$ cat config.mk
export PLATFORM = ihp-sg13g2
export DESIGN_NAME = packet_arbiter_flat
export DESIGN_NICKNAME = d
export VERILOG_FILES = /design/src/rtl/packet_arbiter_pkg.sv /design/src/rtl/packet_arbiter_if.sv /design/src/rtl/packet_egress_reg.sv /design/src/rtl/packet_arbiter.sv /design/src/flat_wrapper.sv
export SDC_FILE = /design/constraint.sdc
export NUM_CORES = 1
export LEC_CHECK = 0
export CAP_MARGIN = 20
export CORE_ASPECT_RATIO = 0.9
export CORE_UTILIZATION = 56
export CTS_CLUSTER_DIAMETER = 30
export DETAILED_ROUTE_END_ITERATION = 6
export DONT_BUFFER_PORTS = 1
export PLACE_DENSITY_LB_ADDON = 0.15
export REMOVE_ABC_BUFFERS = 1
export SYNTH_ARGS = -nofsm -noshare
export SYNTH_HDL_FRONTEND = slang
export SYNTH_SLANG_ARGS = --single-unit
$ cat constraint.sdc
create_clock -name clk -period 1.3 [get_ports clk]
set_clock_uncertainty 0.1 [all_clocks]
set_input_delay 0.195 -clock clk [delete_from_list [all_inputs] [get_ports clk]]
set_output_delay 0.195 -clock clk [all_outputs]
set_load 0.005 [all_outputs]
$ cat src/rtl/packet_arbiter_pkg.sv
// packet_arbiter_pkg: shared widths, arbiter state encodings and channel indices
package packet_arbiter_pkg;
  localparam int PKT_HEAD_WIDTH = 16;
  localparam int PKT_DATA_WIDTH = 32;
  typedef enum logic [1:0] {ARB_IDLE_s = 2'd0, ARB_CH0_s = 2'd1, ARB_CH1_s = 2'd2} arb_state_e;
  localparam logic CH_REQ = 1'b0;
  localparam logic CH_ACK = 1'b1;
endpackage

$ cat src/rtl/packet_arbiter_if.sv
// packet_arbiter_if: packet beat bus (valid/ready with head, data, start, last)
// master drives the beat and samples ready; slave receives the beat and drives ready
interface packet_arbiter_if import packet_arbiter_pkg::*; #(
  parameter int HW = PKT_HEAD_WIDTH,
  parameter int DW = PKT_DATA_WIDTH
);
  logic          valid;
  logic [HW-1:0] head;
  logic [DW-1:0] data;
  logic          start;
  logic          last;
  logic          ready;
  modport master(output valid, head, data, start, last, input ready);
  modport slave(input valid, head, data, start, last, output ready);
endinterface

$ cat src/rtl/packet_egress_reg.sv
// packet_egress_reg: registered valid/ready output stage for packet beats
// clk, rst_n: clock and async active-low reset
// load_i, head_i, data_i, start_i, last_i: beat to capture this cycle
// free_o: stage can take a beat this cycle; send_o: registered egress bus
module packet_egress_reg import packet_arbiter_pkg::*; #(
  parameter int HW = PKT_HEAD_WIDTH,
  parameter int DW = PKT_DATA_WIDTH
) (
  input  logic                     clk,
  input  logic                     rst_n,
  input  logic                     load_i,
  input  logic [HW-1:0]            head_i,
  input  logic [DW-1:0]            data_i,
  input  logic                     start_i,
  input  logic                     last_i,
  output logic                     free_o,
  packet_arbiter_if.master         send_o
);
  logic          valid_q;
  logic [HW-1:0] head_q;
  logic [DW-1:0] data_q;
  logic          start_q;
  logic          last_q;
  always_ff @(posedge clk or negedge rst_n)
    if (!rst_n) begin
      valid_q <= 1'b0;
      head_q  <= '0;
      data_q  <= '0;
      start_q <= 1'b0;
      last_q  <= 1'b0;
    end else if (load_i) begin
      valid_q <= 1'b1;
      head_q  <= head_i;
      data_q  <= data_i;
      start_q <= start_i;
      last_q  <= last_i;
    end else if (send_o.ready)
      valid_q <= 1'b0;
  assign free_o       = !valid_q || send_o.ready;
  assign send_o.valid = valid_q;
  assign send_o.head  = head_q;
  assign send_o.data  = data_q;
  assign send_o.start = start_q;
  assign send_o.last  = last_q;
endmodule

$ cat src/rtl/packet_arbiter.sv
// packet_arbiter: packet-atomic 2-channel round-robin merge with optional ACK priority
// clk, rst_n: clock and async active-low reset
// ch0_i: request/response stream; ch1_i: ACKNOWLEDGE stream; send_o: registered egress
// ov_channel_0_pkt_cnt / ov_channel_1_pkt_cnt: packets forwarded per channel
module packet_arbiter import packet_arbiter_pkg::*; #(
  parameter int HEAD_WIDTH   = PKT_HEAD_WIDTH,
  parameter int DATA_WIDTH   = PKT_DATA_WIDTH,
  parameter bit ACK_PRIORITY = 1'b0,
  parameter int CNT_WIDTH    = 32
) (
  input  logic                 clk,
  input  logic                 rst_n,
  packet_arbiter_if.slave      ch0_i,
  packet_arbiter_if.slave      ch1_i,
  packet_arbiter_if.master     send_o,
  output logic [CNT_WIDTH-1:0] ov_channel_0_pkt_cnt,
  output logic [CNT_WIDTH-1:0] ov_channel_1_pkt_cnt
);
  arb_state_e           state_q, state_d;
  logic                 last_grant_q, last_grant_d;
  logic [CNT_WIDTH-1:0] cnt0_q, cnt1_q;
  logic                 free, rdy0, rdy1, acc0, acc1, req0, req1, grant1, done;
  assign req0 = ch0_i.valid && ch0_i.start;
  assign req1 = ch1_i.valid && ch1_i.start;
  assign acc0 = ch0_i.valid && rdy0;
  assign acc1 = ch1_i.valid && rdy1;
  assign done = (acc0 && ch0_i.last) || (acc1 && ch1_i.last);
  // channel 1 takes an idle-time conflict under ACK priority or when channel 0 had the last grant
  assign grant1 = req1 && (!req0 || ACK_PRIORITY || last_grant_q == CH_REQ);
  always_ff @(posedge clk or negedge rst_n)
    if (!rst_n) begin
      state_q      <= ARB_IDLE_s;
      last_grant_q <= CH_ACK;
    end else begin
      state_q      <= state_d;
      last_grant_q <= last_grant_d;
    end
  always_comb begin
    state_d      = state_q == ARB_IDLE_s ? (grant1 ? ARB_CH1_s : req0 ? ARB_CH0_s : ARB_IDLE_s)
                                         : (done ? ARB_IDLE_s : state_q);
    last_grant_d = (state_q == ARB_IDLE_s && (req0 || req1)) ? grant1 : last_grant_q;
  end
  always_comb begin
    rdy0 = state_q == ARB_CH0_s && free;
    rdy1 = state_q == ARB_CH1_s && free;
  end
  assign ch0_i.ready = rdy0;
  assign ch1_i.ready = rdy1;
  always_ff @(posedge clk or negedge rst_n)
    if (!rst_n) begin
      cnt0_q <= '0;
      cnt1_q <= '0;
    end else begin
      if (acc0 && ch0_i.last) cnt0_q <= cnt0_q + 1'b1;
      if (acc1 && ch1_i.last) cnt1_q <= cnt1_q + 1'b1;
    end
  assign ov_channel_0_pkt_cnt = cnt0_q;
  assign ov_channel_1_pkt_cnt = cnt1_q;
  packet_egress_reg #(.HW(HEAD_WIDTH), .DW(DATA_WIDTH)) u_egress (
    .clk     (clk),
    .rst_n   (rst_n),
    .load_i  (acc0 || acc1),
    .head_i  (acc1 ? ch1_i.head : ch0_i.head),
    .data_i  (acc1 ? ch1_i.data : ch0_i.data),
    .start_i (acc1 ? ch1_i.start : ch0_i.start),
    .last_i  (acc1 ? ch1_i.last : ch0_i.last),
    .free_o  (free),
    .send_o  (send_o)
  );
endmodule

$ cat src/flat_wrapper.sv
// flat-port wrapper written by rule: the top's interface ports become plain ports
module packet_arbiter_flat import packet_arbiter_pkg::*;
#(
  parameter int HEAD_WIDTH   = PKT_HEAD_WIDTH,
  parameter int DATA_WIDTH   = PKT_DATA_WIDTH,
  parameter bit ACK_PRIORITY = 1'b0,
  parameter int CNT_WIDTH    = 32
)
  (clk, rst_n, ov_channel_0_pkt_cnt, ov_channel_1_pkt_cnt, ch0_i_valid, ch0_i_head, ch0_i_data, ch0_i_start, ch0_i_last, ch0_i_ready, ch1_i_valid, ch1_i_head, ch1_i_data, ch1_i_start, ch1_i_last, ch1_i_ready, send_o_valid, send_o_head, send_o_data, send_o_start, send_o_last, send_o_ready);
  packet_arbiter_if ch0_i_i ();
  packet_arbiter_if ch1_i_i ();
  packet_arbiter_if send_o_i ();
  input  logic clk;
  input  logic rst_n;
  output logic [CNT_WIDTH-1:0] ov_channel_0_pkt_cnt;
  output logic [CNT_WIDTH-1:0] ov_channel_1_pkt_cnt;
  input wire logic [$bits(ch0_i_i.valid)-1:0] ch0_i_valid;
  input wire logic [$bits(ch0_i_i.head)-1:0] ch0_i_head;
  input wire logic [$bits(ch0_i_i.data)-1:0] ch0_i_data;
  input wire logic [$bits(ch0_i_i.start)-1:0] ch0_i_start;
  input wire logic [$bits(ch0_i_i.last)-1:0] ch0_i_last;
  output wire logic [$bits(ch0_i_i.ready)-1:0] ch0_i_ready;
  input wire logic [$bits(ch1_i_i.valid)-1:0] ch1_i_valid;
  input wire logic [$bits(ch1_i_i.head)-1:0] ch1_i_head;
  input wire logic [$bits(ch1_i_i.data)-1:0] ch1_i_data;
  input wire logic [$bits(ch1_i_i.start)-1:0] ch1_i_start;
  input wire logic [$bits(ch1_i_i.last)-1:0] ch1_i_last;
  output wire logic [$bits(ch1_i_i.ready)-1:0] ch1_i_ready;
  output wire logic [$bits(send_o_i.valid)-1:0] send_o_valid;
  output wire logic [$bits(send_o_i.head)-1:0] send_o_head;
  output wire logic [$bits(send_o_i.data)-1:0] send_o_data;
  output wire logic [$bits(send_o_i.start)-1:0] send_o_start;
  output wire logic [$bits(send_o_i.last)-1:0] send_o_last;
  input wire logic [$bits(send_o_i.ready)-1:0] send_o_ready;
  assign ch0_i_i.valid = ch0_i_valid;
  assign ch0_i_i.head = ch0_i_head;
  assign ch0_i_i.data = ch0_i_data;
  assign ch0_i_i.start = ch0_i_start;
  assign ch0_i_i.last = ch0_i_last;
  assign ch0_i_ready = ch0_i_i.ready;
  assign ch1_i_i.valid = ch1_i_valid;
  assign ch1_i_i.head = ch1_i_head;
  assign ch1_i_i.data = ch1_i_data;
  assign ch1_i_i.start = ch1_i_start;
  assign ch1_i_i.last = ch1_i_last;
  assign ch1_i_ready = ch1_i_i.ready;
  assign send_o_valid = send_o_i.valid;
  assign send_o_head = send_o_i.head;
  assign send_o_data = send_o_i.data;
  assign send_o_start = send_o_i.start;
  assign send_o_last = send_o_i.last;
  assign send_o_i.ready = send_o_ready;
  packet_arbiter #(.HEAD_WIDTH(HEAD_WIDTH), .DATA_WIDTH(DATA_WIDTH), .ACK_PRIORITY(ACK_PRIORITY), .CNT_WIDTH(CNT_WIDTH)) u_core (.clk(clk), .rst_n(rst_n), .ch0_i(ch0_i_i), .ch1_i(ch1_i_i), .send_o(send_o_i), .ov_channel_0_pkt_cnt(ov_channel_0_pkt_cnt), .ov_channel_1_pkt_cnt(ov_channel_1_pkt_cnt));
endmodule
$ cat ihp-sg13g2_excerpts/config.mk
# Some lines of ihp-sg13g2/config.mk
# The design's config.mk overrides what is set with ?=.
export DONT_USE_CELLS += \
sg13g2_lgcp_1 \
sg13g2_sighold \
sg13g2_slgcp_1 \
sg13g2_dfrbp_2
export IO_PLACER_V ?= Metal2
export IO_PLACER_H ?= Metal3
export MIN_ROUTING_LAYER    ?= Metal2
export MAX_ROUTING_LAYER    ?= Metal5
$ cat ihp-sg13g2_excerpts/tech.lef
# Some lines of ihp-sg13g2/lef/sg13g2_tech.lef
LAYER Metal1
  TYPE ROUTING ;
  DIRECTION HORIZONTAL ;
  PITCH 0.42 ;
  WIDTH 0.16 ;
END Metal1
LAYER Metal2
  TYPE ROUTING ;
  DIRECTION VERTICAL ;
  PITCH 0.48 ;
  WIDTH 0.20 ;
END Metal2
LAYER Metal3
  TYPE ROUTING ;
  DIRECTION HORIZONTAL ;
  PITCH 0.42 ;
  WIDTH 0.20 ;
END Metal3
LAYER Metal4
  TYPE ROUTING ;
  DIRECTION VERTICAL ;
  PITCH 0.48 ;
  WIDTH 0.20 ;
END Metal4
LAYER Metal5
  TYPE ROUTING ;
  DIRECTION HORIZONTAL ;
  PITCH 0.42 ;
  WIDTH 0.20 ;
END Metal5
# Some lines of ihp-sg13g2/lef/sg13g2_stdcell.lef
SITE CoreSite
  CLASS CORE ;
  SIZE 0.48 BY 3.78 ;
END CoreSite
$ cat ihp-sg13g2_excerpts/setRC.tcl
# Some lines of ihp-sg13g2/setRC.tcl
# Resistance in kohm and capacitance in pF, per um of wire. Final timing uses extracted values instead.
set_layer_rc -layer Metal2 -resistance 2.53519E-03 -capacitance 1.69121E-04
set_layer_rc -layer Metal3 -resistance 1.54329E-03 -capacitance 1.82832E-04
set_layer_rc -layer Metal4 -resistance 6.31424E-04 -capacitance 1.66454E-04
set_layer_rc -layer Metal5 -resistance 6.84051E-04 -capacitance 8.57431E-05
set_wire_rc -signal -resistance 2.07259E-03 -capacitance 1.73072E-04
set_wire_rc -clock -resistance 2.48603E-03 -capacitance 1.44812E-04
$ cat ihp-sg13g2_excerpts/cells.lib
/* Parts of the Liberty data used for synthesis and timing (excerpt, values as in the source). It
   holds, for a selection of cell families, the type with the most total area after synthesis of the
   first run. Some cells of the worst setup path after layout of the first run are included. Delay
   tables are given for some arcs of that path, cut to the rows and columns near its slews and
   loads. Of an arc's conditions, only those that set its delay on the path are kept. The other
   tables are samples, cut to their first index points. Everything else is left out. */
/* ihp-sg13g2/lib/sg13g2_stdcell_typ_1p20V_25C.lib */
library (sg13g2_stdcell_typ_1p20V_25C) {
  delay_model : table_lookup;
  capacitive_load_unit (1,pf);
  leakage_power_unit : "1pW";
  time_unit : "1ns";
  voltage_unit : "1V";
  nom_temperature : 25;
  nom_voltage : 1.2;
  operating_conditions (sg13g2_stdcell_typ_1p20V_25C) {
    process : 1;
    temperature : 25;
    voltage : 1.2;
  }
  power_lut_template (POWER_7x7ds1) {
    variable_1 : input_transition_time;
    variable_2 : total_output_net_capacitance;
  }
  lu_table_template (TIMING_DELAY_7x7ds1) {
    variable_1 : input_net_transition;
    variable_2 : total_output_net_capacitance;
  }
  power_lut_template (passive_POWER_7x1ds1) {
    variable_1 : input_transition_time;
  }
  cell (sg13g2_and4_2) {
    area : 16.3296;
    pin (X) {
      direction : "output";
      function : "(A*B*C*D)";
      timing () {
        related_pin : "D";
        timing_sense : positive_unate;
        timing_type : combinational;
        cell_rise (TIMING_DELAY_7x7ds1) {
          index_1 ("0.0966, 0.174");
          index_2 ("0.001, 0.0468");
          values ( \
            "0.1966, 0.295924", \
            "0.218312, 0.318436" \
          );
        }
      }
    }
    pin (A) {
      direction : "input";
      capacitance : 0.00237367;
    }
    pin (B) {
      direction : "input";
      capacitance : 0.00249258;
    }
    pin (C) {
      direction : "input";
      capacitance : 0.00249039;
    }
    pin (D) {
      direction : "input";
      capacitance : 0.0024971;
    }
  }
  cell (sg13g2_buf_2) {
    area : 9.072;
    pin (X) {
      direction : "output";
      function : "A";
      timing () {
        related_pin : "A";
        timing_sense : positive_unate;
        timing_type : combinational;
        cell_fall (TIMING_DELAY_7x7ds1) {
          index_1 ("0.0186, 0.0966");
          index_2 ("0.001, 0.0468");
          values ( \
            "0.0610477, 0.122568", \
            "0.0973287, 0.160149" \
          );
        }
      }
    }
    pin (A) {
      direction : "input";
      capacitance : 0.00261926;
    }
  }
  cell (sg13g2_dfrbpq_1) {
    area : 48.9888;
    cell_leakage_power : 510.516;
    pin (Q) {
      direction : "output";
      function : "IQ";
      timing () {
        related_pin : "CLK";
        timing_sense : non_unate;
        timing_type : rising_edge;
        cell_rise (TIMING_DELAY_7x7ds1) {
          index_1 ("0.0186, 0.0966, 0.174");
          index_2 ("0.001, 0.0234");
          values ( \
            "0.156312, 0.221556", \
            "0.193883, 0.259702", \
            "0.219552, 0.28525" \
          );
        }
      }
    }
    pin (CLK) {
      direction : "input";
      capacitance : 0.00276968;
      internal_power () {
        rise_power (passive_POWER_7x1ds1) {
          index_1 ("0.0186, 0.0966, 0.174");
          values ( \
            "0.0110468, 0.0106605, 0.0106869" \
          );
        }
      }
    }
    pin (D) {
      direction : "input";
      capacitance : 0.00141962;
    }
    pin (RESET_B) {
      direction : "input";
      capacitance : 0.00508666;
    }
    ff (IQ,IQN) {
      clear : "RESET_B'";
      clocked_on : "CLK";
      next_state : "D";
    }
  }
  cell (sg13g2_mux2_1) {
    area : 18.144;
    cell_leakage_power : 246.339;
    pin (X) {
      direction : "output";
      function : "(!S*A0)+(S*A1)";
      internal_power () {
        related_pin : "S";
        rise_power (POWER_7x7ds1) {
          index_1 ("0.0186, 0.0966, 0.174");
          index_2 ("0.001, 0.0234, 0.039");
          values ( \
            "0.00907677, 0.00945737, 0.00948487", \
            "0.00898543, 0.00934673, 0.00940513", \
            "0.00895423, 0.00924473, 0.00930633" \
          );
        }
      }
    }
    pin (A0) {
      direction : "input";
      capacitance : 0.00278055;
    }
    pin (A1) {
      direction : "input";
      capacitance : 0.00288461;
    }
    pin (S) {
      direction : "input";
      capacitance : 0.00505031;
    }
  }
  cell (sg13g2_nand3_1) {
    area : 9.072;
    cell_leakage_power : 87.1848;
    pin (Y) {
      direction : "output";
      function : "!(A*B*C)";
    }
    pin (A) {
      direction : "input";
      capacitance : 0.00287977;
    }
    pin (B) {
      direction : "input";
      capacitance : 0.00300949;
    }
    pin (C) {
      direction : "input";
      capacitance : 0.00297917;
    }
  }
  cell (sg13g2_nand4_1) {
    area : 10.8864;
    pin (Y) {
      direction : "output";
      function : "!(A*B*C*D)";
      timing () {
        related_pin : "C";
        timing_sense : negative_unate;
        timing_type : combinational;
        cell_fall (TIMING_DELAY_7x7ds1) {
          index_1 ("0.0186, 0.0966");
          index_2 ("0.001, 0.0234");
          values ( \
            "0.0791897, 0.257114", \
            "0.10484, 0.287102" \
          );
        }
      }
    }
    pin (A) {
      direction : "input";
      capacitance : 0.00287103;
    }
    pin (B) {
      direction : "input";
      capacitance : 0.00301034;
    }
    pin (C) {
      direction : "input";
      capacitance : 0.00302907;
    }
    pin (D) {
      direction : "input";
      capacitance : 0.00299934;
    }
  }
  cell (sg13g2_nor4_2) {
    area : 21.7728;
    pin (Y) {
      direction : "output";
      function : "!(A+B+C+D)";
      timing () {
        related_pin : "C";
        timing_sense : negative_unate;
        timing_type : combinational;
        cell_rise (TIMING_DELAY_7x7ds1) {
          index_1 ("0.0186, 0.0966");
          index_2 ("0.001, 0.0468");
          values ( \
            "0.0914896, 0.366506", \
            "0.115165, 0.392629" \
          );
        }
      }
    }
    pin (A) {
      direction : "input";
      capacitance : 0.00575888;
    }
    pin (B) {
      direction : "input";
      capacitance : 0.00571716;
    }
    pin (C) {
      direction : "input";
      capacitance : 0.00567206;
    }
    pin (D) {
      direction : "input";
      capacitance : 0.00553397;
    }
  }
  cell (sg13g2_xnor2_1) {
    area : 14.5152;
    cell_leakage_power : 194.767;
    pin (Y) {
      direction : "output";
      function : "!(A^B)";
      timing () {
        related_pin : "B";
        timing_sense : positive_unate;
        timing_type : combinational;
        when : "A";
        cell_fall (TIMING_DELAY_7x7ds1) {
          index_1 ("0.0186, 0.0966, 0.174");
          index_2 ("0.001, 0.0234, 0.039");
          values ( \
            "0.0719399, 0.16319, 0.226812", \
            "0.103958, 0.197621, 0.261463", \
            "0.124748, 0.219568, 0.283388" \
          );
        }
      }
    }
    pin (A) {
      direction : "input";
      capacitance : 0.00562179;
    }
    pin (B) {
      direction : "input";
      capacitance : 0.00508831;
    }
  }
}
After elaboration in Yosys (flattened, before gate mapping) --
Index checks and enable logic that the tools add are counted.
Operators by class: bitwise gates (word level) 1, eq/ne operators 2, multiplexer cells 10, reduce and logical (&&, ||, !) cells 20, add/sub/neg operators 2
Operators with widths (number):
- $add 32x1->32 const B | 2
- $mux 32 | 1
- $mux 16 | 1
- $logic_and 1x1->1 | 10
- $mux 2 | 3
- $logic_or 1x1->1 | 5
- $mux 1 | 5
- $reduce_bool 2->1 | 2
- $eq 2x1->1 const B | 1
- $eq 2x2->1 const B | 1
- $logic_not 1->1 | 2
- $logic_not 2->1 | 1
- $not 1->1 | 1
Storage, ports and cells: bits in registers 118, bits of input ports 105, output and inout port bits 117

Depth between registers and ports, before layout --
Gate-level depths: netlist of the first run.
depth in word-level cells 8, mapped depth 8

Cells and area by module --
From an unflattened synthesis of the first run, not the netlist that was laid out.
Unflattened totals: cell total of the unflattened synthesis 425, area total of the unflattened synthesis 10053.6 um2
Modules (own cells, without submodules):
- packet_arbiter | seq. area each 3282.2 um2, cells an instance 316, area each 6355.8 um2, instances 1
- packet_egress_reg | seq. area each 2498.4 um2, cells an instance 109, area each 3697.7 um2, instances 1

Worst setup path after synthesis of the first run --
OpenSTA, ideal clock, no wires.
kind register to register, from register u_core.cnt1_q[1] (netlist: u_core.ov_channel_1_pkt_cnt[1]), to register u_core.cnt1_q[25] (netlist: u_core.ov_channel_1_pkt_cnt[25]), path buffers 1, slack -0.090 ns, data required time 1.077 ns, cell stages (with the launch flop) 7, arrival time 1.167 ns, path through dfrbpq_1 -> nand4_1 -> nor4_2 -> and4_1 -> buf_8 -> nand4_1 -> xnor2_1
Between the ends: longest elaborated chain between the ends 1
Ends and longest elaborated chain:
- from (decl) | RTL line packet_arbiter.sv:21 | logic [CNT_WIDTH-1:0] cnt0_q, cnt1_q;
- from (signal assigned) | RTL line packet_arbiter.sv:55 | if (acc1 && ch1_i.last) cnt1_q <= cnt1_q + 1'b1;
- $add 32x1->32 | RTL line packet_arbiter.sv:55
No other way between the ends. A chain may end at the register's enable or synchronous reset.

Worst setup path after layout of the first run --
from register u_core.cnt1_q[0] (netlist: u_core.ov_channel_1_pkt_cnt[0]), to register u_core.cnt1_q[31] (netlist: u_core.ov_channel_1_pkt_cnt[31])
Same word-level chain as after synthesis.

Cells and area after synthesis of the first run, for the excerpt's cell types --
Instances and area:
- dfrbpq_1 | number 118, total area 5780.7 um2
- mux2_1 | number 99, total area 1796.3 um2
- xnor2_1 | number 51, total area 740.3 um2
- nand3_1 | number 27, total area 244.9 um2
- nand4_1 | number 20, total area 217.7 um2
- nor4_2 | number 2, total area 43.5 um2
- buf_2 | number 1, total area 9.1 um2
- types not in the excerpt (20) | number 112, total area 1052.3 um2
- all cells | number 430, total area 9884.8 um2

Cell delays on the worst setup path of the routed design of the first run --
Extracted parasitics: loads include the wires, and delays are computed at the effective capacitance, not at the whole load.
Launch: kind register to register, launch clock arrival 0.3550 ns
Arcs:
- dfrbpq_1 | pins CLK -> Q, edge in and out rise -> rise, input wire delay 0.0000 ns, slew at the input 0.0220 ns, output load 0.0082 pF, cell delay 0.1790 ns, output arrival 0.5340 ns
- nand4_1 | pins B -> Y, edge in and out rise -> fall, input wire delay 0.0001 ns, slew at the input 0.0434 ns, output load 0.0034 pF, cell delay 0.0991 ns, output arrival 0.6332 ns
- buf_2 | pins A -> X, edge in and out fall -> fall, input wire delay 0.0000 ns, slew at the input 0.0786 ns, output load 0.0140 pF, cell delay 0.1067 ns, output arrival 0.7399 ns
- nor4_2 | pins C -> Y, edge in and out fall -> rise, input wire delay 0.0002 ns, slew at the input 0.0351 ns, output load 0.0071 pF, cell delay 0.1334 ns, output arrival 0.8735 ns
- and4_2 | pins D -> X, edge in and out rise -> rise, input wire delay 0.0001 ns, slew at the input 0.1371 ns, output load 0.0170 pF, cell delay 0.2428 ns, output arrival 1.1164 ns
- buf_8 | pins A -> X, edge in and out rise -> rise, input wire delay 0.0003 ns, slew at the input 0.0681 ns, output load 0.0244 pF, cell delay 0.0891 ns, output arrival 1.2058 ns
- nand4_1 | pins C -> Y, edge in and out rise -> fall, input wire delay 0.0001 ns, slew at the input 0.0273 ns, output load 0.0084 pF, cell delay 0.1407 ns, output arrival 1.3466 ns
- xnor2_1 | pins B -> Y, edge in and out fall -> fall, input wire delay 0.0001 ns, slew at the input 0.1353 ns, output load 0.0027 pF, cell delay 0.1214 ns, output arrival 1.4681 ns
At the end point: arrival time 1.4682 ns, data required time 1.4445 ns, slack -0.0236 ns

==> flow_metrics.env, run 1 <==
export IMPL_status="complete, but fails checks"
export IMPL_violations="negative hold slack, max-fanout violations, negative setup slack"
export IMPL_finalPower_mw=14.4
export IMPL_final_cell_count_no_fill=690
export IMPL_viasPerCell=6.19
export IMPL_wl_metal2_microns=12800
export IMPL_slew_viol_final=0
export IMPL_synth_distinct_cells=27
export IMPL_cp_top_family="simple AND/OR/NAND/NOR gates"
export IMPL_cts_buffers=49
export IMPL_drive_gt1_frac=0.152
export IMPL_layout_nets=787
export IMPL_clk_path_buf_depth=3
export IMPL_gp_congestion=0.599
export IMPL_power_per_cell_area_mw_per_mm2=1010
export IMPL_port_buffers=0
export IMPL_hold_slack_ns=-0.152
export IMPL_detail_route_wl_per_cell_microns=34.4
export IMPL_initial_core_util=0.585
export IMPL_drv_cap=0
export IMPL_rows=32
export IMPL_seq_area_frac_synth=0.585
export IMPL_worstMarginPinSlew_ns=0.271
export IMPL_grt_pass1_vias=4567
export IMPL_syn_cell_area_sq_mm=0.00988
export IMPL_drc=0
export IMPL_ant_nets=0
export IMPL_postRouteWirelength_microns=23700
export IMPL_dieArea_sq_mm=0.0282
export IMPL_cp_cell_sequence="nand4_1 -> buf_2 -> nor4_2 -> and4_2 -> buf_8 -> nand4_1 -> xnor2_1"
export IMPL_rr_worst_depth=7
export IMPL_die_w_microns=175
export IMPL_crit_type="flop to flop"
export IMPL_syn_to_final_growth_pct=43.2
export IMPL_metal3_length_microns=10300
export IMPL_max_freq_mhz=756
export IMPL_path_depth=7
export IMPL_max_stage_delay_ns=0.24
export IMPL_diodes=0
export IMPL_pin_count=222
export IMPL_worst_slack_ns=-0.0236
export IMPL_hold_class="input port to asynchronous set/reset pin"
export IMPL_core_area_sq_mm=0.0169
export IMPL_critPathBufInv=2
export IMPL_synth_most_common_cell="dfrbpq_1"
export IMPL_startpoint_type="flop"
export IMPL_cts_tree="built"
export IMPL_antenna_found_initial=0
export IMPL_setup_viol=7
export IMPL_slowest_stage="and4_2"
export IMPL_p_leak_nw=336
export IMPL_rsz0062_at_grt="true"
export IMPL_path_common_cell="nand4_1"
export IMPL_critPathRequiredTime_ns=1.44
export IMPL_grt_max_degree=119
export IMPL_grt_pass1_wl_microns=35100
export IMPL_yosys_top_cells_area="dfrbpq_1 (58%), mux2_1 (18%), xnor2_1 (7.5%), nand3_1 (2.5%), nand4_1 (2.2%)"
export IMPL_max_slew_margin=0.892
export IMPL_grt_ovfl_total=0
export IMPL_dp_cells=510
export IMPL_die_y_microns=161
export IMPL_metal4_length_microns=650
export IMPL_fin_crit_ns=1.32
export IMPL_yosys_most_used_dff="dfrbpq_1"
export IMPL_arrival_ns=1.47
export IMPL_yosys_warnings=1
export IMPL_crit_path_max_fanout=6
export IMPL_tap_cells=0
export IMPL_hpwl_microns=15100
export IMPL_vdd_drop_max_uv=23100
export IMPL_period_share=1.02
export IMPL_drt_initial_drc_count=277
export IMPL_numClockSinks=118
export IMPL_grt_usage=0.111
export IMPL_yosysTopAreaCellShare=0.585
export IMPL_synthesis_instances=430
export IMPL_syn_avg_cell_area_sq_um=23.0
export IMPL_end_kind="flop"
export IMPL_firstDrtPassIters=4
export IMPL_clk_latency_ns=0.37
export IMPL_clk_pin_slew_ns=0.02
export IMPL_dr_total_vias=4268
export IMPL_yosys_top_cells_count="dfrbpq_1 (118), mux2_1 (99), xnor2_1 (51)"
export IMPL_hold_violations=118
export IMPL_ys_ff_latch=118
export IMPL_htree_levels=5
export IMPL_drv_fanout=1
export IMPL_yosys_area_top_type="dfrbpq_1"
export IMPL_cts_root_buf="buf_8"
[through the flow]
stage                      util  area (sq um)  setup TNS, ns  worst slack (ns)
final                     0.838         14200        -0.0600           -0.0236
after global routing      0.838         14200          -1.23           -0.0995
after CTS                 0.827         14000        -0.0564           -0.0305
after detailed placement  0.628         10600          -1.44           -0.0934
after global placement    0.628         10600         -0.445           -0.0384
after floorplan               -          9740         -99.13             -1.79
[per-layer routing]
metal,share of wire,global-route usage,vias up
Metal5,0,0,-
Metal4,0.027,0.00595,0
Metal3,0.43,0.169,89
Metal2,0.54,0.284,2053
Metal1,-,-,2126
[cells in the final DEF (no fill, tap or decap), types with 3 or more instances in the layout]
cell / instances
nor2_2: 3
and4_2: 3
nand4_1: 20
buf_16: 17
and2_1: 4
nor4_2: 4
nand2_2: 3
buf_8: 42
nor3_1: 3
nor2_1: 10
dfrbpq_2: 10
dlygate4sd3_1: 104
buf_2: 14
and3_1: 4
mux2_1: 99
dfrbpq_1: 108
nand2_1: 25
buf_1: 86
xnor2_1: 51
xor2_1: 13
and4_1: 5
nand3_1: 27
nor3_2: 3
inv_1: 18
buf_4: 3
[area by class of cell]
class | instances | area [sq um]
clock buffer | 49 | 1500
clock inverter | 10 | 54.4
fill | 487 | 2750
inverter | 8 | 43.5
multi-input combinational | 287 | 3980
sequential | 118 | 5800
timing repair buffer | 218 | 2770
[worst paths after layout]
kind                                                                  start                                          end  slack (ns)
worst max-delay path             u_core.ov_channel_1_pkt_cnt[0]$_DFFE_PN0P_  u_core.ov_channel_1_pkt_cnt[31]$_DFFE_PN0P_       -0.02
worst min-delay path                                                  rst_n   u_core.u_egress.send_o.data[4]$_DFFE_PN0P_       -0.15
worst max register to register   u_core.ov_channel_1_pkt_cnt[0]$_DFFE_PN0P_  u_core.ov_channel_1_pkt_cnt[31]$_DFFE_PN0P_       -0.02
worst min register to register  u_core.ov_channel_0_pkt_cnt[31]$_DFFE_PN0P_  u_core.ov_channel_0_pkt_cnt[31]$_DFFE_PN0P_        0.20
max in group asynchronous                                             rst_n  u_core.ov_channel_1_pkt_cnt[19]$_DFFE_PN0P_        1.18
min in group clk                                                ch0_i_valid   u_core.ov_channel_0_pkt_cnt[9]$_DFFE_PN0P_        0.05
[where the power goes]
group	switching [mW]	total [mW]	internal [mW]
combinational	0.853	2.45	1.60
clock	1.45	5.11	3.66
sequential	0.529	6.79	6.27
[logic make-up after synthesis]
| family | count (synthesis) | share of synthesized area |
|---|---|---|
| and+or+nand+nor | 120 | 0.116 |
| AOI/OAI and AO/OA | 4 | 0.00422 |
| xor gates and xnor gates | 64 | 0.0940 |
| muxes | 99 | 0.182 |
| buffers and inverters | 25 | 0.0195 |
| DFF | 118 | 0.585 |
[sequential cells by signal, indices dropped and copies added, names as in the netlist]
register	count
u_core.u_egress.send_o.data	32
u_core.u_egress.send_o.head	16
u_core.last_grant_q	1
u_core.ov_channel_0_pkt_cnt	32
u_core.u_egress.send_o.valid	1
u_core.state_q	2
u_core.u_egress.send_o.start	1
u_core.ov_channel_1_pkt_cnt	32
u_core.u_egress.send_o.last	1
[timing repair]
item | CTS | global route
setup endpoints to repair | 51 | 74
hold buffers | 104 | 1
pin swaps | 9 | 20
hold endpoints to repair | 177 | 99
setup buffers | 10 | 7
resized for setup | 7 | 33
Note: power is estimated with default switching activity, not from simulation.
==> inputs of run 2 (changes only) <==
--- a/config.mk
+++ b/config.mk
@@ -15,4 +15,5 @@
 export REMOVE_ABC_BUFFERS = 1
 export SYNTH_ARGS = -nofsm -noshare
 export SYNTH_HDL_FRONTEND = slang
+export SYNTH_HIERARCHICAL = 1
 export SYNTH_SLANG_ARGS = --single-unit
==> run 2 against run 1 <==
- the flow still finishes with violations (negative hold slack, max-fanout violations, negative setup slack)
- synthesized cell count fell by 1.2%
- sequential share of layout area shrank 2.1 points
- combinational power is 8.6% higher
==> flow_metrics.env, run 2 <==
export IMPL_dieArea_sq_mm=0.0286
export IMPL_regArea_sq_mm=0.00579
export IMPL_hold_slack_ns=-0.158
export IMPL_final_cell_mix="dfrbpq_1 (114), dlygate4sd3_1 (103), mux2_1 (98)"
export IMPL_end_kind="flop"
export IMPL_die_y_microns=162
export IMPL_detail_route_wl_per_cell_microns=35.5
export IMPL_grt_usage=0.118
export IMPL_wl_metal2_microns=14900
export IMPL_dp_cells=521
export IMPL_grt_pass1_wl_microns=36800
export IMPL_synthesis_instances=425
export IMPL_yosys_top_cells_count="dfrbpq_1 (118), mux2_1 (98), xnor2_1 (43)"
export IMPL_clk_path_buf_depth=3
export IMPL_worstMarginPinSlew_ns=0.232
export IMPL_startpoint_type="flop"
export IMPL_port_buffers=0
export IMPL_numClockSinks=118
export IMPL_max_freq_mhz=662
export IMPL_hold_buffers=103
export IMPL_multi_input_area_sq_mm=0.00405
export IMPL_p_leak_nw=354
export IMPL_yosys_most_used_dff="dfrbpq_1"
export IMPL_yosys_warnings=5
export IMPL_grt_pass1_vias=4558
export IMPL_rsz0062_at_grt="true"
export IMPL_rows=33
export IMPL_max_slew_margin=0.908
export IMPL_htree_levels=5
export IMPL_syn_cell_area_sq_mm=0.0101
export IMPL_synth_most_common_cell="dfrbpq_1"
export IMPL_final_common_cell="dfrbpq_1"
export IMPL_core_area_sq_mm=0.0175
export IMPL_yosysTopAreaCellShare=0.575
export IMPL_slowest_stage="or4_1"
export IMPL_worst_slack_ns=-0.212
export IMPL_period_share=1.16
export IMPL_drv_cap=0
export IMPL_status="complete, but fails checks"
export IMPL_fillCellCount=464
export IMPL_crit_path_max_fanout=4
export IMPL_viasPerCell=6.24
export IMPL_drt_initial_drc_count=291
export IMPL_pin_count=222
export IMPL_firstDrtPassIters=4
export IMPL_r2r_end="u_core/ov_channel_0_pkt_cnt[26]$_DFFE_PN0P_"
export IMPL_slew_viol_final=0
export IMPL_violations="negative hold slack, max-fanout violations, negative setup slack"
export IMPL_grt_max_degree=119
export IMPL_die_w_microns=176
export IMPL_clk_latency_ns=0.36
export IMPL_antenna_found_initial=0
export IMPL_hpwl_microns=15000
export IMPL_yosys_area_top_type="dfrbpq_1"
export IMPL_critPathRequiredTime_ns=1.43
export IMPL_setup_viol=96
export IMPL_gp_congestion=0.611
export IMPL_fin_crit_ns=1.51
export IMPL_metal4_length_microns=1030
export IMPL_cp_top_family="simple AND/OR/NAND/NOR gates"
export IMPL_metal3_length_microns=9670
export IMPL_max_stage_delay_ns=0.26
export IMPL_tap_cells=0
export IMPL_synth_distinct_cells=30
export IMPL_cp_cell_sequence="nand2b_1 -> nand3b_1 -> or4_1 -> buf_2 -> or4_1 -> buf_2 -> nor2_2 -> xor2_1"
export IMPL_dr_total_vias=4498
export IMPL_seq_area_frac_synth=0.575
export IMPL_r2r_slack_ns=-0.21
export IMPL_critPathBufInv=2
export IMPL_drive_gt1_frac=0.200
export IMPL_hold_violations=118
export IMPL_yosys_top_cells_area="dfrbpq_1 (57%), mux2_1 (18%), xnor2_1 (6.2%), xor2_1 (3.0%), buf_16 (2.7%)"
export IMPL_cts_root_buf="buf_8"
export IMPL_drv_fanout=1
export IMPL_r2r_start="u_core/u_egress/send_o.valid$_DFFE_PN0P_"
export IMPL_syn_to_final_growth_pct=48.0
export IMPL_grt_ovfl_total=0
export IMPL_ys_ff_latch=118
export IMPL_drc=0
export IMPL_syn_avg_cell_area_sq_um=23.7
export IMPL_vdd_drop_max_uv=24000
export IMPL_arrival_ns=1.64
export IMPL_cts_tree="built"
export IMPL_layout_nets=818
export IMPL_clk_pin_slew_ns=0.02
export IMPL_ant_nets=0
export IMPL_power_per_cell_area_mw_per_mm2=975
export IMPL_rr_worst_depth=8
export IMPL_postRouteWirelength_microns=25600
export IMPL_cts_buffers=49
export IMPL_hold_class="input port to asynchronous set/reset pin"
export IMPL_crit_type="flop to flop"
export IMPL_initial_core_util=0.573
export IMPL_diodes=0
export IMPL_final_cell_count_no_fill=721
==> run 2: metrics by stage <==
stage	utilization	worst slack (ns)	setup TNS [ns]	cell area [sq um]	total power, mW
final	0.848	-0.212	-9.65	14900	14.5
after global routing	0.848	-0.303	-16.98	14900	15.0
after CTS	0.831	-0.176	-6.44	14600	14.3
after detailed placement	0.616	-0.276	-9.91	10800	8.83
after global placement	0.616	-0.184	-7.98	10800	8.77
after floorplan	-	-1.32	-69.89	9730	8.09
==> run 2: worst register-to-register path: stages (launching register included) <==
cell      delay [ns]
dfrbpq_1        0.17
nand2b_1        0.08
nand3b_1        0.16
or4_1           0.24
buf_2           0.11
or4_1           0.26
buf_2           0.12
nor2_2          0.06
xor2_1          0.10
==> run 2: layout make-up <==
cell class	instances	share of cell area
sequential	118	0.389
multi-input combinational	283	0.272
timing repair buffer	250	0.230
clock buffer	49	0.101
inverter	11	0.00451
clock inverter	10	0.00366
==> run 2: worst max path at each step <==
stage | startpoint | endpoint | slack, ns | depth (start not counted)
3_5_place_dp | send_o_ready | u_core/ov_channel_0_pkt_cnt[23]$_DFFE_PN0P_ | -0.28 | 7
4_1_cts | u_core/ov_channel_1_pkt_cnt[4]$_DFFE_PN0P_ | u_core/ov_channel_1_pkt_cnt[31]$_DFFE_PN0P_ | -0.18 | 7
5_1_grt | u_core/u_egress/send_o.valid$_DFFE_PN0P_ | u_core/ov_channel_0_pkt_cnt[26]$_DFFE_PN0P_ | -0.30 | 8
6_report | u_core/u_egress/send_o.valid$_DFFE_PN0P_ | u_core/ov_channel_0_pkt_cnt[26]$_DFFE_PN0P_ | -0.21 | 8
2_1_floorplan | u_core/state_q[1]$_DFFE_PN0P_ | u_core/u_egress/send_o.head[12]$_DFFE_PN0P_ | -1.32 | 4
3_3_place_gp | send_o_ready | u_core/ov_channel_0_pkt_cnt[23]$_DFFE_PN0P_ | -0.18 | 7
==> run 2: cell families after synthesis <==
family,count (synthesis),share of synthesized area
flip-flops,118,0.575
AND/OR/NAND/NOR,114,0.110
multiplexers,99,0.179
XOR/XNOR,64,0.0924
buffers and inverters,24,0.0381
AO/OA/AOI/OAI,6,0.00595
==> run 2: per-layer routing <==
layer,GRT usage,part of all wire
Metal2,0.326,0.58
Metal3,0.160,0.38
Metal4,0.00703,0.040
Metal5,0,0
==> run 2: report_power, final <==
group	internal, mW	switching [mW]
logic	1.76	0.893
registers	6.23	0.537
clock network	3.66	1.42
==> run 2: repair_timing <==
item,CTS,global route
pin swaps,23,15
setup buffers,23,20
setup endpoints to repair,95,111
cloned,0,0
resized for setup,54,32
endpoints found under the hold margin,175,96
==> inputs of run 3 (changes only) <==
--- a/config.mk
+++ b/config.mk
@@ -7,12 +7,14 @@
 export LEC_CHECK = 0
 export CAP_MARGIN = 20
 export CORE_ASPECT_RATIO = 0.9
+export CORE_MARGIN = 20
 export CORE_UTILIZATION = 56
 export CTS_CLUSTER_DIAMETER = 30
 export DETAILED_ROUTE_END_ITERATION = 6
 export DONT_BUFFER_PORTS = 1
 export PLACE_DENSITY_LB_ADDON = 0.15
 export REMOVE_ABC_BUFFERS = 1
+export SETUP_SLACK_MARGIN = 0.3
 export SYNTH_ARGS = -nofsm -noshare
 export SYNTH_HDL_FRONTEND = slang
 export SYNTH_HIERARCHICAL = 1
==> run 3 against run 2 <==
- first-iteration DRC count up 68%
- non-clock buffer count up 6
- critical path type unchanged
- die area up 6.0%
- wire length up 29%
- the flow still finishes with violations (negative hold slack, max-fanout violations, negative setup slack)
- sequential cell count unchanged
- core utilization up 6.5 points
- largest cell class unchanged
- global-route usage up 0.68 points
- via count up 13%
- hold slack worse by 0.0021 ns
- cell count up 0.83%
- design area up 4.4%
- largest power group unchanged
- register-to-register slack worse by 0.14 ns
==> flow_metrics.env, run 3 (same netlist as run 2, synthesis figures left out) <==
export IMPL_arrival_ns=1.78
export IMPL_numClockSinks=118
export IMPL_cts_tree="built"
export IMPL_comb_power_share=0.211
export IMPL_dieArea_sq_mm=0.0303
export IMPL_hpwl_microns=15100
export IMPL_ant_nets=0
export IMPL_cts_buffers=49
export IMPL_layout_nets=824
export IMPL_violations="negative hold slack, max-fanout violations, negative setup slack"
export IMPL_detail_route_wl_per_cell_microns=45.5
export IMPL_cts_root_buf="buf_8"
export IMPL_final_common_cell="dfrbpq_1"
export IMPL_critPathRequiredTime_ns=1.43
export IMPL_htree_levels=5
export IMPL_power_per_cell_area_mw_per_mm2=989
export IMPL_grt_max_degree=119
export IMPL_r2r_start="u_core/state_q[1]$_DFFE_PN0P_"
export IMPL_grt_pass1_wl_microns=41100
export IMPL_drive_gt1_frac=0.276
export IMPL_rows=32
export IMPL_finalPower_mw=15.4
export IMPL_drv_fanout=1
export IMPL_antenna_found_initial=0
export IMPL_drc=0
export IMPL_grt_ovfl_total=0
export IMPL_swShare=0.218
export IMPL_r2r_slack_ns=-0.35
export IMPL_crit_path_max_fanout=7
export IMPL_pin_count=222
export IMPL_p_int_mw=12.0
export IMPL_setup_viol=110
export IMPL_r2r_end="u_core/u_egress/send_o.data[11]$_DFFE_PN0P_"
export IMPL_rr_worst_depth=9
export IMPL_p_seq_frac=0.446
export IMPL_fin_util=0.913
export IMPL_diodes=0
export IMPL_syn_to_final_growth_pct=54.5
export IMPL_final_cell_mix="dfrbpq_1 (107), dlygate4sd3_1 (101), mux2_1 (98)"
export IMPL_viasPerCell=6.96
export IMPL_hold_buffers=101
export IMPL_crit_type="flop to flop"
export IMPL_period_share=1.27
export IMPL_startpoint_type="flop"
export IMPL_fin_crit_ns=1.65
export IMPL_grt_usage=0.125
export IMPL_clk_path_buf_depth=3
export IMPL_hold_violations=118
export IMPL_clk_pin_slew_ns=0.03
export IMPL_max_slew_margin=0.911
export IMPL_port_buffers=0
export IMPL_postRouteWirelength_microns=33000
export IMPL_firstDrtPassIters=5
export IMPL_slew_viol_final=0
export IMPL_clk_latency_ns=0.37
export IMPL_tap_cells=0
export IMPL_drt_initial_drc_count=490
export IMPL_rsz0062_at_grt="true"
export IMPL_p_leak_nw=308
export IMPL_worst_slack_ns=-0.352
export IMPL_fillCellCount=340
export IMPL_gp_congestion=0.624
export IMPL_grt_pass1_vias=4677
export IMPL_drv_cap=0
export IMPL_worstMarginPinSlew_ns=0.222
export IMPL_initial_core_util=0.591
export IMPL_p_switching_mw=3.35
export IMPL_status="complete, but fails checks"
export IMPL_end_kind="flop"
export IMPL_core_area_sq_mm=0.0170
export IMPL_pwr_share_clk=0.343
export IMPL_hold_slack_ns=-0.160
export IMPL_die_y_microns=167
export IMPL_vdd_drop_max_uv=19900
export IMPL_max_freq_mhz=605
export IMPL_dr_total_vias=5062
export IMPL_die_w_microns=181
export IMPL_hold_class="input port to asynchronous set/reset pin"
## run 3: cell types whose count changed in the layout (fill, tap and decap cells not counted), sizes merged
cell / before / now
dlygate4sd3: 103 / 101
buf: 196 / 204
## run 3: repair_timing
item,CTS,global route
endpoints found under the setup margin,126,150
gates resized for setup,80,108
setup buffers,34,23
pin swaps,40,32
endpoints found under the hold margin,173,118
## run 3: power by group through the flow
stage               registers, mW  clock network, mW  logic [mW]
finish                       6.85               5.28        3.24
CTS                          6.73               5.14        2.56
floorplan                    6.56                  0        1.53
global placement             6.75                  0        1.92
detailed placement           6.74                  0        1.98
global route                 6.91               5.45        3.36
## run 3: final cells by class
type / instances / area [sq um] / area share
Clock buffer: 49 / 1500 / 0.0968
Clock inverter: 10 / 54.4 / 0.00350
Inverter: 11 / 67.1 / 0.00432
Multi-Input combinational cell: 283 / 4070 / 0.262
Sequential cell: 118 / 5800 / 0.373
Timing Repair Buffer: 256 / 4040 / 0.260
## run 3: worst max-delay path by stage
| stage | startpoint | to | slack (ns) | cells past startpoint |
|---|---|---|---|---|
| floorplan | u_core/state_q[1]$_DFFE_PN0P_ | u_core/u_egress/send_o.head[12]$_DFFE_PN0P_ | -1.32 | 4 |
| detailed placement | send_o_ready | u_core/ov_channel_0_pkt_cnt[28]$_DFFE_PN0P_ | -0.22 | 7 |
| global placement | send_o_ready | u_core/ov_channel_0_pkt_cnt[23]$_DFFE_PN0P_ | -0.20 | 6 |
| CTS | u_core/u_egress/send_o.valid$_DFFE_PN0P_ | u_core/ov_channel_0_pkt_cnt[31]$_DFFE_PN0P_ | -0.11 | 7 |
| global route | u_core/state_q[1]$_DFFE_PN0P_ | u_core/u_egress/send_o.data[11]$_DFFE_PN0P_ | -0.37 | 9 |
| finish | u_core/state_q[1]$_DFFE_PN0P_ | u_core/u_egress/send_o.data[11]$_DFFE_PN0P_ | -0.35 | 9 |
## run 3: worst max-delay path, cell delays in order, from the launching register on
cell	delay [ns]
dfrbpq_1	0.24
nor2b_2	0.22
buf_1	0.12
buf_2	0.09
buf_1	0.09
a22oi_1	0.12
nor2b_2	0.14
buf_8	0.14
buf_16	0.09
mux2_1	0.19
## run 3: metal layers
metal   global-route usage  routed length, microns  vias to the layer above
Metal2               0.354                   18400                     2541
Metal3               0.161                   12100                      326
Metal5                   0                      32                        -
Metal1                   -                       -                     2191
Metal4             0.00800                    2520                        4
## run 3: per-stage QoR
step	cell area (sq um)	TNS (ns)	std cells	setup slack, ns
3_3_place_gp	10700	-5.03	510	-0.200
2_1_floorplan	9730	-69.89	412	-1.32
3_5_place_dp	10700	-6.12	510	-0.225
5_1_grt	15500	-28.11	727	-0.367
6_report	15500	-25.04	727	-0.352
4_1_cts	14700	-1.50	704	-0.109
